<file path="config.mk">
export PLATFORM = asap7
export DESIGN_NAME = mcu_cmd_ctrl
export DESIGN_NICKNAME = d
export VERILOG_FILES = /design/src/rtl/mcu_cmd_pkg.sv /design/src/rtl/mcu_cmd_fifo.sv /design/src/rtl/mcu_cmd_ctrl.sv
export SDC_FILE = /design/constraint.sdc
export NUM_CORES = 1
export LEC_CHECK = 0
export BUFFER_PORTS_ARGS = -buffer_cell BUFx4_ASAP7_75t_R
export CORE_MARGIN = 1
export CORE_UTILIZATION = 25
export CORNER = BC
export CTS_CLUSTER_DIAMETER = 5
export DETAILED_ROUTE_END_ITERATION = 8
export GPL_TIMING_DRIVEN = 0
export PLACE_DENSITY = 0.44
export SLEW_MARGIN = 40
export SYNTH_ARGS = -nofsm -noshare
export SYNTH_HDL_FRONTEND = slang
export SYNTH_SLANG_ARGS = --single-unit
</file>
<file path="constraint.sdc">
# times in ps, capacitances in fF
create_clock -name sysclk -period 270 [get_ports sysclk]
set_clock_uncertainty 5 [all_clocks]
set_input_delay 27 -clock sysclk [delete_from_list [all_inputs] [get_ports sysclk]]
set_output_delay 27 -clock sysclk [all_outputs]
set_load 10 [all_outputs]
</file>
<file path="src/rtl/mcu_cmd_pkg.sv">
// mcu_cmd_pkg: shared definitions for the MCU command controller.
//   - opcode constants for the command bytes
//   - FSM state encoding
//   - default memory address width
// Optional macro MCU_CMD_CHECKSUM_EN adds the CHK opcode and its argument state.
package mcu_cmd_pkg;

    localparam int unsigned ADDR_W_DEFAULT = 16;

    localparam logic [7:0] OpSetAddr = 8'h01;
    localparam logic [7:0] OpWrite   = 8'h02;
    localparam logic [7:0] OpLed     = 8'h03;
    localparam logic [7:0] OpClrErr  = 8'h04;
`ifdef MCU_CMD_CHECKSUM_EN
    localparam logic [7:0] OpChk     = 8'h05;
`endif

    typedef enum logic [2:0] {
        StIdle,
        StAddrLo,
        StAddrHi,
        StWrite,
`ifdef MCU_CMD_CHECKSUM_EN
        StChkArg,
`endif
        StLedArg
    } state_e;

endpackage

</file>
<file path="src/rtl/mcu_cmd_fifo.sv">
// mcu_cmd_fifo: small synchronous FIFO for buffered memory writes.
// Ports:
//   sysclk, rst_n  clock, asynchronous active-low reset (empties the FIFO)
//   push, wdata    write an entry; ignored while full
//   pop            remove the head entry; ignored while empty
//   rdata          head entry (valid while !empty)
//   full, empty    status flags, derived from registered pointers only
module mcu_cmd_fifo #(
    parameter int unsigned Width = 24,
    parameter int unsigned Depth = 4
) (
    input  logic             sysclk,
    input  logic             rst_n,
    input  logic             push,
    input  logic [Width-1:0] wdata,
    input  logic             pop,
    output logic [Width-1:0] rdata,
    output logic             full,
    output logic             empty
);

    localparam int unsigned PtrW = $clog2(Depth);

    // Pointers carry one extra wrap bit to tell full from empty.
    logic [PtrW:0]      wr_ptr_q;
    logic [PtrW:0]      rd_ptr_q;
    logic [Width-1:0]   mem_q [Depth];

    assign empty = (wr_ptr_q == rd_ptr_q);
    assign full  = (wr_ptr_q[PtrW] != rd_ptr_q[PtrW]) &&
                   (wr_ptr_q[PtrW-1:0] == rd_ptr_q[PtrW-1:0]);
    assign rdata = mem_q[rd_ptr_q[PtrW-1:0]];

    always_ff @(posedge sysclk or negedge rst_n) begin
        if (!rst_n) begin
            wr_ptr_q <= '0;
            rd_ptr_q <= '0;
        end else begin
            if (push && !full) begin
                wr_ptr_q <= wr_ptr_q + (PtrW + 1)'(1);
            end
            if (pop && !empty) begin
                rd_ptr_q <= rd_ptr_q + (PtrW + 1)'(1);
            end
        end
    end

    // Storage needs no reset: entries are only visible through the pointers.
    always_ff @(posedge sysclk) begin
        if (push && !full) begin
            mem_q[wr_ptr_q[PtrW-1:0]] <= wdata;
        end
    end

endmodule

</file>
<file path="src/rtl/mcu_cmd_ctrl.sv">
// mcu_cmd_ctrl: decodes a byte stream from an MCU bus into pixel-memory writes and
// a few control registers.
// Ports:
//   sysclk, rst_n                    clock, asynchronous active-low reset
//   rx_valid, rx_byte, rx_is_cmd     byte strobe, byte, command(1)/data(0) flag
//   mem_wr_en, mem_addr, mem_data    buffered write request (FIFO head)
//   mem_ready                        memory accepts the write this cycle
//   led                              LED register
//   busy                             command in progress or writes pending
//   err                              sticky protocol error
// Optional macro MCU_CMD_CHECKSUM_EN: enables opcode 0x05 (CHK), which compares a
// running XOR of accepted WRITE data bytes against its argument byte.
module mcu_cmd_ctrl
    import mcu_cmd_pkg::*;
#(
    parameter int unsigned ADDR_W     = ADDR_W_DEFAULT,
    parameter int unsigned FIFO_DEPTH = 4
) (
    input  logic              sysclk,
    input  logic              rst_n,
    input  logic              rx_valid,
    input  logic [7:0]        rx_byte,
    input  logic              rx_is_cmd,
    output logic              mem_wr_en,
    output logic [ADDR_W-1:0] mem_addr,
    output logic [7:0]        mem_data,
    input  logic              mem_ready,
    output logic              led,
    output logic              busy,
    output logic              err
);

    localparam int unsigned EntryW = ADDR_W + 8;

    state_e            state_q;
    logic [ADDR_W-1:0] addr_q;
    logic [7:0]        addr_lo_q;   // staged until the high byte arrives
    logic              led_q;
    logic              err_q;
`ifdef MCU_CMD_CHECKSUM_EN
    logic [7:0]        chk_q;
`endif

    logic              fifo_full;
    logic              fifo_empty;
    logic              fifo_push;
    logic              fifo_pop;
    logic [EntryW-1:0] fifo_rdata;

    assign fifo_push = rx_valid && !rx_is_cmd && (state_q == StWrite) && !fifo_full;
    assign fifo_pop  = !fifo_empty && mem_ready;

    mcu_cmd_fifo #(
        .Width (EntryW),
        .Depth (FIFO_DEPTH)
    ) u_fifo (
        .sysclk (sysclk),
        .rst_n  (rst_n),
        .push   (fifo_push),
        .wdata  ({addr_q, rx_byte}),
        .pop    (fifo_pop),
        .rdata  (fifo_rdata),
        .full   (fifo_full),
        .empty  (fifo_empty)
    );

    assign mem_wr_en = !fifo_empty;
    assign mem_addr  = fifo_rdata[EntryW-1:8];
    assign mem_data  = fifo_rdata[7:0];
    assign led       = led_q;
    assign err       = err_q;
    assign busy      = (state_q != StIdle) || !fifo_empty;

    always_ff @(posedge sysclk or negedge rst_n) begin
        if (!rst_n) begin
            state_q   <= StIdle;
            addr_q    <= '0;
            addr_lo_q <= '0;
            led_q     <= 1'b0;
            err_q     <= 1'b0;
`ifdef MCU_CMD_CHECKSUM_EN
            chk_q     <= '0;
`endif
        end else if (rx_valid) begin
            if (rx_is_cmd) begin
                // Any command aborts whatever was in progress.
                case (rx_byte)
                    OpSetAddr: state_q <= StAddrLo;
                    OpWrite: begin
                        state_q <= StWrite;
`ifdef MCU_CMD_CHECKSUM_EN
                        chk_q   <= '0;
`endif
                    end
                    OpLed:     state_q <= StLedArg;
                    OpClrErr: begin
                        err_q   <= 1'b0;
                        state_q <= StIdle;
                    end
`ifdef MCU_CMD_CHECKSUM_EN
                    OpChk:     state_q <= StChkArg;
`endif
                    default: begin
                        err_q   <= 1'b1;
                        state_q <= StIdle;
                    end
                endcase
            end else begin
                case (state_q)
                    StIdle: err_q <= 1'b1;
                    StAddrLo: begin
                        addr_lo_q <= rx_byte;
                        state_q   <= StAddrHi;
                    end
                    StAddrHi: begin
                        addr_q  <= ADDR_W'({rx_byte, addr_lo_q});
                        state_q <= StIdle;
                    end
                    StWrite: begin
                        // Full is judged on pre-pop occupancy; the byte is lost.
                        if (fifo_full) begin
                            err_q <= 1'b1;
                        end else begin
                            addr_q <= addr_q + ADDR_W'(1);
`ifdef MCU_CMD_CHECKSUM_EN
                            chk_q  <= chk_q ^ rx_byte;
`endif
                        end
                    end
                    StLedArg: begin
                        if (rx_byte == 8'hFF) begin
                            led_q <= 1'b1;
                        end else if (rx_byte == 8'h00) begin
                            led_q <= 1'b0;
                        end
                        state_q <= StIdle;
                    end
`ifdef MCU_CMD_CHECKSUM_EN
                    StChkArg: begin
                        if (chk_q != rx_byte) begin
                            err_q <= 1'b1;
                        end
                        state_q <= StIdle;
                    end
`endif
                    default: state_q <= StIdle;
                endcase
            end
        end
    end

endmodule
</file>
==> flow_summary.yaml, run 1 <==
cts:
  numCtsBuffers: 17
  cts_tree: "built"
  root_buffer: "BUFx4"
  clock_latency_ps: 63
  clkSlewWorstSetupHoldPaths_ps: 12
  htree_num_levels: 4
  cts.sinks: 131
  cts_buffer_depth: 2
final_layout:
  final_cell_mix: "DFFHQNx1 (96), AO21x1 (92), NAND2x1 (81)"
  finish.instance_area_um2: 116
  num_antenna_cells: 0
  mostFrequentLayoutCell: "DFFHQNx1"
  layout-drive-gt1-share_pct: 36.9
  num-nets-final: 860
  fill_cells: 1814
  syn_to_final_growth_pct: 20.5
  fin_util_pct: 30.5
worst_setup_path:
  cp-start-kind: "register"
  cp-end-kind: "primary output"
  crit_fanout: 10
  path_cells: "BUFx6f -> BUFx6f -> BUFx3 -> AO21x1 -> AO21x1 -> BUFx4"
  crit_type: "register to primary output"
  arrival_ps: 231
  reg2reg_depth: 8
  cp_num_buf_inv: 4
  cp.required_ps: 238
  critical_path.slowest_cell: "DFFASRHQNx1"
  cp_top_family: "buffers and inverters"
  worstSetupPathDepth: 6
  max_stage_delay_ps: 42
drt:
  routedWlPerCell_um: 2.52
  drc_errors: 0
  m4_length_um: 104
  ant_nets: 0
  wirelength_um: 2530
  first_pass_iters: 3
  routed-via-count: 6820
  wl_m2_um: 1170
  maxUsedRoutingLayer: "M5"
  viasPerCell: 6.79
  wl_m3_um: 1230
  drt-initial-drc-count: 131
global_routing:
  overflow: 0
  track_usage_pct: 6.69
  grt_pass1_wl_um: 3700
  grt_max_degree: 36
  first_global_vias: 6209
placed_design:
  place_ws_ps: 36.1
  placed_area_um2: 106
  io_buffers: 36
  hpwl_um: 1740
  globalplace.congestion: 0.544
sta:
  fin_crit_sh_pct: 97.3
  final-setup-viol-count: 0
  fmax_ghz: 3.81
  period_needed_ps: 263
  worstMarginPinSlew_ps: 128
  hold_viol: 0
  slew_violations: 0
  relSlewSlack_pct: 60.1
  setup_ws_ps: 7.26
  fin_setup_tns_ps: 0
  rsz0062_at_grt: "yes"
die:
  core_area_um2: 380
  ios: 41
  start_util_pct: 25.3
  dieArea_um2: 467
  die_w_um: 21.6
  num_rows: 72
  die_h_um: 21.6
run_status:
  status: "completed"
synthesis:
  synthTopCellsByArea: "DFFHQNx1 (29%), DFFASRHQNx1 (14%), AO21x1 (8.4%)"
  synth_compound_area_share_pct: 25.2
  syn-cell-area_um2: 96.2
  synth-seq-cells: 131
  ys_seq_area_share_pct: 42.9
  synth-simple-area-share_pct: 21.8
  avgSynthCellArea_um2: 0.132
  synth_xor_area_share_pct: 1.86
  synth.largest_area_cell: "DFFHQNx1"
  synth_fa_ha_area_share_pct: 0
  netlist_instances: 729
  yosys_warnings: 1
  yosysUniqueCellTypes: 34
  synth_comb_area_leader: "compound AO/OA/AOI/OAI gates"
  synth_top_area_share_pct: 29.1
pwr:
  power.leakage_nw: 76.1
  power.density_nw_per_um2: 29400
  finalPower_mw: 3.41
  irDropWorstVdd_v: 0.00676
flow_run:
  maxCapViolCount: 0
hold_path:
  hold_depth: 3
  hold_class: "input port to register"
==> per-stage QoR <==
step	cells	hold slack, ps
finish	1004	1.27
global route	1004	0.436
CTS	1001	0.0269
detailed placement	943	31.5
global placement	943	31.1
floorplan	763	5.10
==> cell usage after synthesis, drive strengths merged <==
| cell | count |
|---|---|
| OR2 | 4 |
| DFFASRHQN | 35 |
| NOR2 | 45 |
| OR5 | 9 |
| AO21 | 92 |
| NAND3 | 1 |
| AOI21 | 28 |
| OA22 | 3 |
| XNOR2 | 6 |
| AND2 | 45 |
| OR3 | 18 |
| OA21 | 67 |
| OAI22 | 3 |
| AND4 | 6 |
| AND5 | 5 |
| AO32 | 1 |
| XOR2 | 5 |
| OAI21 | 7 |
| OA211 | 25 |
| BUF | 60 |
| AOI22 | 6 |
| TIEHI | 1 |
| AO22 | 4 |
| DFFHQN | 96 |
| AND3 | 4 |
| NAND2 | 81 |
| OR4 | 5 |
| INV | 67 |
==> final cells by class <==
class                   instances  area, um2  area share [%]
clock inverters                 2      0.204           0.176
flip-flops and latches        131       41.3            35.6
inverters                      67       2.96            2.55
clock buffers                  30       7.39            6.38
repair buffers                 65       5.90            5.09
multi-input cells             470       47.1            40.6
tie cells                      35       1.53            1.32
plain buffers                  60       5.41            4.67
well taps                     144       4.20            3.62
==> flip-flops by register name, indices dropped and copies added, names as in the netlist <==
register         flops
u_fifo.mem_q        96
addr_q              16
addr_lo_q            8
state_q              3
u_fifo.rd_ptr_q      3
u_fifo.wr_ptr_q      3
err                  1
led                  1
==> report_power, final <==
| part | internal [mW] | total [mW] | switching (mW) | leakage (nW) |
|---|---|---|---|---|
| logic | 0.598 | 1.48 | 0.877 | 50.4 |
| clock network | 0.791 | 1.12 | 0.333 | 7.43 |
| registers | 0.766 | 0.811 | 0.0452 | 18.3 |
| total | 2.16 | 3.41 | 1.26 | 76.1 |
==> kinds of logic (layout without fill, tap and decap cells) <==
family	after synthesis	count (layout)
xor+xnor	11	11
compound gates	236	236
buf+inv	127	224
other cells	1	35
flops	131	131
simple gates	223	223
==> path summary, 6_finish.rpt <==
kind	start	to	slack [ps]
setup / recovery	u_fifo.rd_ptr_q[1]	mem_addr[2]	7
hold / removal	rx_byte[1]	u_fifo.mem_q[1][1]	1
setup reg to reg	u_fifo.rd_ptr_q[0]	addr_q[13]	32
hold reg to reg	u_fifo.mem_q[1][11]	u_fifo.mem_q[1][11]	31
max in group asynchronous	rst_n	addr_q[5]	221
min in group asynchronous	rst_n	led	3
==> worst register-to-register path, stage delays in order (launching register included) <==
cell         delay (ps)
DFFASRHQNx1          42
BUFx6f               18
XNOR2x1              20
BUFx3                18
NAND3x2              21
OAI21x1              27
BUFx2                36
AO21x1               24
AOI22x1              11
==> metal layers <==
| layer | vias up | track usage [%] |
|---|---|---|
| M2 | 3926 | 16.4 |
| M4 | 37 | 1.66 |
| M6 | 0 | 0 |
| M3 | 223 | 13.3 |
| M7 | - | 0 |
| M1 | 2634 | - |
| M5 | 0 | 1.18 |
==> what timing repair did <==
item | 4_1_cts | 5_1_grt
setup buffers | 2 | 2
setup endpoints to repair | 21 | 22
pin swaps | 1 | 1
hold buffers | 24 | 1
hold endpoints to repair | 66 | 1
resized for setup | 18 | 10
(Power assumes the default switching activity.)
==> run 2, diff against run 1 <==
--- a/config.mk
+++ b/config.mk
@@ -7,12 +7,12 @@
 export LEC_CHECK = 0
 export BUFFER_PORTS_ARGS = -buffer_cell BUFx4_ASAP7_75t_R
 export CORE_MARGIN = 1
-export CORE_UTILIZATION = 25
+export CORE_UTILIZATION = 61
 export CORNER = BC
 export CTS_CLUSTER_DIAMETER = 5
 export DETAILED_ROUTE_END_ITERATION = 8
 export GPL_TIMING_DRIVEN = 0
-export PLACE_DENSITY = 0.44
+export PLACE_DENSITY = 0.78
 export SLEW_MARGIN = 40
 export SYNTH_ARGS = -nofsm -noshare
 export SYNTH_HDL_FRONTEND = slang
==> run 2 against run 1 <==
Net effect:
- first-iteration DRC count is 36% higher
- critical path depth stayed put
- cell count is 5.9% lower
- sequential power hardly changed
- global-route usage is 5.4 points higher
- worst setup slack worse by 2.3 ps
- register-to-register slack better by 4 ps
- largest cell class unchanged
- largest power group unchanged
==> flow_summary.yaml, run 2 (synthesized netlist as in run 1, its figures left out) <==
cts:
  root_buffer: "BUFx4"
  htree_num_levels: 4
  clkSlewWorstSetupHoldPaths_ps: 12
  clock_latency_ps: 62
  cts_buffer_depth: 2
  cts.sinks: 131
  cts_tree: "built"
  numCtsBuffers: 17
die:
  die_w_um: 14.6
  num_rows: 46
  start_util_pct: 61.8
  dieArea_um2: 212
  die_h_um: 14.6
  ios: 41
  core_area_um2: 156
sta:
  relSlewSlack_pct: 60.0
  fin_crit_sh_pct: 98.2
  slew_violations: 0
  fin_setup_tns_ps: 0
  period_needed_ps: 265
  fmax_ghz: 3.77
  final-setup-viol-count: 0
  worstMarginPinSlew_ps: 128
  hold_viol: 0
final_layout:
  layout-drive-gt1-share_pct: 36.2
  final_cells: 945
  regArea_um2: 41.3
  num_antenna_cells: 0
  multi_input_area_um2: 47.1
  num-nets-final: 853
  final_cell_mix: "DFFHQNx1 (96), AO21x1 (92), NAND2x1 (81)"
  mostFrequentLayoutCell: "DFFHQNx1"
  fill_cells: 829
  finish.instance_area_um2: 112
  largest_reg_flops: 96
  syn_to_final_growth_pct: 16.1
hold_path:
  hold_class: "input port to register"
  min_to: "u_fifo.mem_q[1][1]"
  worstHoldStart: "rx_byte[1]"
  hold_depth: 3
drt:
  routedWlPerCell_um: 2.18
  drc_errors: 0
  routed-via-count: 6943
  drt-initial-drc-count: 178
  wirelength_um: 2060
  viasPerCell: 7.35
  ant_nets: 0
  first_pass_iters: 4
worst_setup_path:
  timing.rr.start: "u_fifo.rd_ptr_q[0]"
  max_stage_delay_ps: 43
  cp_top_family: "buffers and inverters"
  reg2reg_depth: 7
  cp-end-kind: "primary output"
  arrival_ps: 233
  rr_endpoint: "addr_q[13]"
  critical_path.slowest_cell: "DFFASRHQNx1"
  crit_fanout: 10
  cp.required_ps: 238
  cp_num_buf_inv: 4
  path_cells: "BUFx6f -> INVx2 -> BUFx4f -> OA211x2 -> AO21x1 -> BUFx4"
  cp-start-kind: "register"
  crit_type: "register to primary output"
  rrSetupSlack_ps: 36
run_status:
  status: "completed"
global_routing:
  overflow: 0
  track_usage_pct: 12.1
  grt_pass1_wl_um: 3210
  grt_max_degree: 36
  first_global_vias: 6529
pwr:
  finalPower_mw: 3.08
  power.density_nw_per_um2: 27600
  power.leakage_nw: 73.2
  irDropWorstVdd_v: 0.00672
placed_design:
  placed_area_um2: 104
  hpwl_um: 1460
  io_buffers: 36
  globalplace.congestion: 0.567
  dp_cells: 891
flow_run:
  maxCapViolCount: 0
## run 2: through the flow
stage	setup WS (ps)	utilization, %	hold WS (ps)
global placement	42.8	66.8	31.2
CTS	0.540	71.5	0.0644
finish	4.93	71.8	0.975
detailed placement	39.8	66.8	31.5
global route	-0.285	71.8	0.0477
floorplan	45.0	-	5.10
## run 2: how the worst max path moves through the flow
stage / start / endpoint / slack (ps) / cells past startpoint
4_1_cts: u_fifo.wr_ptr_q[1] / busy / 0.5 / 5
5_1_grt: u_fifo.rd_ptr_q[1] / busy / -0.3 / 6
6_report: u_fifo.rd_ptr_q[0] / mem_addr[7] / 5 / 6
3_5_place_dp: u_fifo.wr_ptr_q[1] / u_fifo.mem_q[2][22] / 40 / 6
3_3_place_gp: u_fifo.wr_ptr_q[1] / u_fifo.mem_q[2][19] / 43 / 6
2_1_floorplan: u_fifo.wr_ptr_q[1] / busy / 45 / 4
## run 2: timing repair
| action | CTS | global route |
|---|---|---|
| setup endpoints to repair | 19 | 18 |
| pin swaps | 0 | 1 |
| hold buffers | 21 | 0 |
| hold endpoints to repair | 63 | 0 |
| setup buffers | 0 | 1 |
| gates resized for setup | 6 | 10 |
## run 2: where the power goes
part | internal, mW | switching, mW | total [mW]
Sequential | 0.766 | 0.0456 | 0.812
Combinational | 0.578 | 0.849 | 1.43
Clock | 0.541 | 0.301 | 0.843
## run 2: layout make-up
class                   instances  share of cell area [%]
multi-input cells             470                    42.2
flip-flops and latches        131                    37.0
repair buffers                 58                    4.74
plain buffers                  60                    4.70
clock buffers                  26                    4.64
inverters                      67                    2.64
well taps                      92                    2.40
tie cells                      35                    1.37
clock inverters                 6                   0.405
## run 2: worst min-delay path, stage by stage
cell and delay [ps]:
BUFx2 10, BUFx2 21, AO21x1 19
## run 2: metal layers
layer | part of all wire (%) | GRT usage (%) | routed length, um | vias up
M6 | 0 | 0 | 0 | 0
M5 | 2.0 | 2.72 | 42 | 2
M1 | - | - | - | 2620
M2 | 35 | 26.8 | 731 | 3824
M7 | 0 | 0 | 0 | -
M3 | 51 | 26.0 | 1060 | 441
M4 | 11 | 2.99 | 225 | 56
==> run 3, diff against run 2 <==
--- a/config.mk
+++ b/config.mk
@@ -16,4 +16,6 @@
 export SLEW_MARGIN = 40
 export SYNTH_ARGS = -nofsm -noshare
 export SYNTH_HDL_FRONTEND = slang
+export SYNTH_HIERARCHICAL = 1
+export SYNTH_MINIMUM_KEEP_SIZE = 0
 export SYNTH_SLANG_ARGS = --single-unit
==> run 3 against run 2 <==
Net effect:
- register-to-register slack got worse by 27 ps
- clock-buffer cell count is 3 higher
- power grew 52%
- non-clock buffer count up 19
==> flow_summary.yaml, run 3 <==
final_layout:
  final_cell_mix: "INVx1 (110), AO21x1 (106), DFFHQNx1 (96)"
  num_antenna_cells: 0
  syn_to_final_growth_pct: 19.4
  fin_util_pct: 74.3
  num-nets-final: 920
  finish.instance_area_um2: 116
  mostFrequentLayoutCell: "INVx1"
  largest_reg_flops: 96
  layout-drive-gt1-share_pct: 34.4
die:
  ios: 41
  die_w_um: 14.6
  start_util_pct: 62.3
  num_rows: 46
  dieArea_um2: 214
  die_h_um: 14.6
  core_area_um2: 156
synthesis:
  synthArstFlopShare_pct: 26.7
  ys.flop_type: "DFFHQNx1"
  netlist_instances: 771
  synth_top_area_share_pct: 28.8
  synth-seq-cells: 131
  yosysUniqueCellTypes: 44
  syn-cell-area_um2: 97.3
  avgSynthCellArea_um2: 0.126
  synthMostInstantiatedCell: "INVx1"
  synth.largest_area_cell: "DFFHQNx1"
  yosys_warnings: 33
  ys_seq_area_share_pct: 42.4
  synthTopCellsByArea: "DFFHQNx1 (29%), DFFASRHQNx1 (14%), AO21x1 (9.5%)"
  synth_common_cells: "INVx1 (110), AO21x1 (106), DFFHQNx1 (96), NAND2x1 (84), AND3x1 (78)"
pwr:
  power.leakage_nw: 76.7
  pwr-share-clk_pct: 17.5
  p_comb_share_pct: 52.7
  power.density_nw_per_um2: 40300
  p_sw_share_pct: 38.9
  power_switching_mw: 1.82
  p_int_mw: 2.86
  irDropWorstVdd_v: 0.00882
  power_frac_seq_pct: 29.8
global_routing:
  globalRoutem2Util_pct: 28.8
  overflow: 0
  grt-busiest-layer: "M2"
  grt_max_degree: 36
  first_global_vias: 6945
  track_usage_pct: 12.9
  grt_pass1_wl_um: 3440
  grtUsagem4_pct: 2.62
  globalRoutem3Util_pct: 27.8
hold_path:
  hold_class: "input port to asynchronous set/reset pin"
sta:
  hold_viol: 0
  fmax_ghz: 3.79
  fin_crit_sh_pct: 97.7
  slew_violations: 0
  worstMarginPinSlew_ps: 132
  relSlewSlack_pct: 58.7
  final-setup-viol-count: 0
  period_needed_ps: 264
  timing.hold.ws_ps: 1.67
run_status:
  status: "completed"
drt:
  viasPerCell: 7.42
  drt-initial-drc-count: 148
  wirelength_um: 2210
  routedWlPerCell_um: 2.19
  ant_nets: 0
  routed-via-count: 7493
  first_pass_iters: 4
  drc_errors: 0
placed_design:
  hpwl_um: 1510
  io_buffers: 39
  placed_area_um2: 106
  globalplace.congestion: 0.568
cts:
  numCtsBuffers: 17
  cts.sinks: 131
  clkSlewWorstSetupHoldPaths_ps: 10
  htree_num_levels: 4
  cts_buffer_depth: 2
  cts_tree: "built"
  clock_latency_ps: 61
  root_buffer: "BUFx4"
worst_setup_path:
  crit_fanout: 10
  path_cells: "BUFx6f -> BUFx3 -> BUFx4f -> OA21x2 -> AO21x1 -> BUFx4"
  cp.required_ps: 238
  critical_path.slowest_cell: "DFFASRHQNx1"
  cp-start-kind: "register"
  arrival_ps: 232
  crit_type: "register to primary output"
  max_stage_delay_ps: 42
  cp-end-kind: "primary output"
flow_run:
  maxCapViolCount: 0
[run 3: path summary, 6_finish.rpt]
| kind | from | endpoint | slack [ps] | cells past startpoint |
|---|---|---|---|---|
| max reg2reg | state_q[1] | u_fifo/mem_q[1][5] | 9 | 8 |
| min reg2reg | err | err | 36 | 1 |
| max | u_fifo/rd_ptr_q[1] | mem_addr[3] | 6 | 6 |
| min | rst_n | err | 2 | 3 |
| min in group sysclk | rx_byte[6] | u_fifo/mem_q[1][6] | 7 | 4 |
| max in group asynchronous | rst_n | addr_q[4] | 219 | 3 |
[run 3: power groups by stage]
stage | clock (mW) | combinational, mW | sequential [mW]
6_report | 0.821 | 2.47 | 1.39
3_5_place_dp | 0 | 2.32 | 1.42
4_1_cts | 0.824 | 2.41 | 1.39
2_1_floorplan | 0 | 1.92 | 1.40
5_1_grt | 0.849 | 2.54 | 1.41
3_3_place_gp | 0 | 2.30 | 1.41
[run 3: cell families (layout without fill, tap and decap cells)]
family	count (synthesis)	count (layout)	synth area share [%]
AOI/OAI and AO/OA	247	247	25.8
and+or+nand+nor	214	214	20.1
buffers and inverters	165	279	9.69
DFF	131	131	42.4
xor gates and xnor gates	12	12	1.98
other	2	35	0.0899
[run 3: area by class of cell]
type / instances / area, um2
buffer: 51 / 5.58
clock buffer: 29 / 5.32
clock inverter: 1 / 0.0729
fill: 798 / 40.1
inverter: 112 / 4.93
multi-input combinational: 473 / 46.8
sequential: 131 / 41.3
tap: 92 / 2.68
tie: 35 / 1.53
timing repair buffer: 86 / 8.02
[run 3: routing by layer]
layer / up-vias / routed length (um)
M1: 2829 / -
M2: 4066 / 797
M3: 546 / 1140
M4: 52 / 231
M5: 0 / 44
M6: 0 / 0
M7: - / 0
[run 3: timing repair]
item | in CTS | in global routing
setup buffers | 17 | 3
hold endpoints to repair | 80 | 4
resized for setup | 17 | 17
pin swaps | 5 | 1
gates cloned | 2 | 1
setup endpoints to repair | 120 | 75
hold buffers | 20 | 4
[run 3: worst max-delay path: cells and delay by family (launching register included)]
kind                   cells  cell delay, ps
AO/OA/AOI/OAI              2              33
buffers and inverters      4              89
flip-flops                 1              42
[run 3: per-stage QoR]
stage	TNS [ps]	cells	setup WS (ps)	total power, mW
3_3_place_gp	-4009	935	-44.9	3.71
2_1_floorplan	-1359	804	-16.3	3.31
5_1_grt	-0.182	1010	-0.182	4.80
6_report	0	1010	6.30	4.69
4_1_cts	-0.289	1003	-0.289	4.63
3_5_place_dp	-4298	935	-47.8	3.74
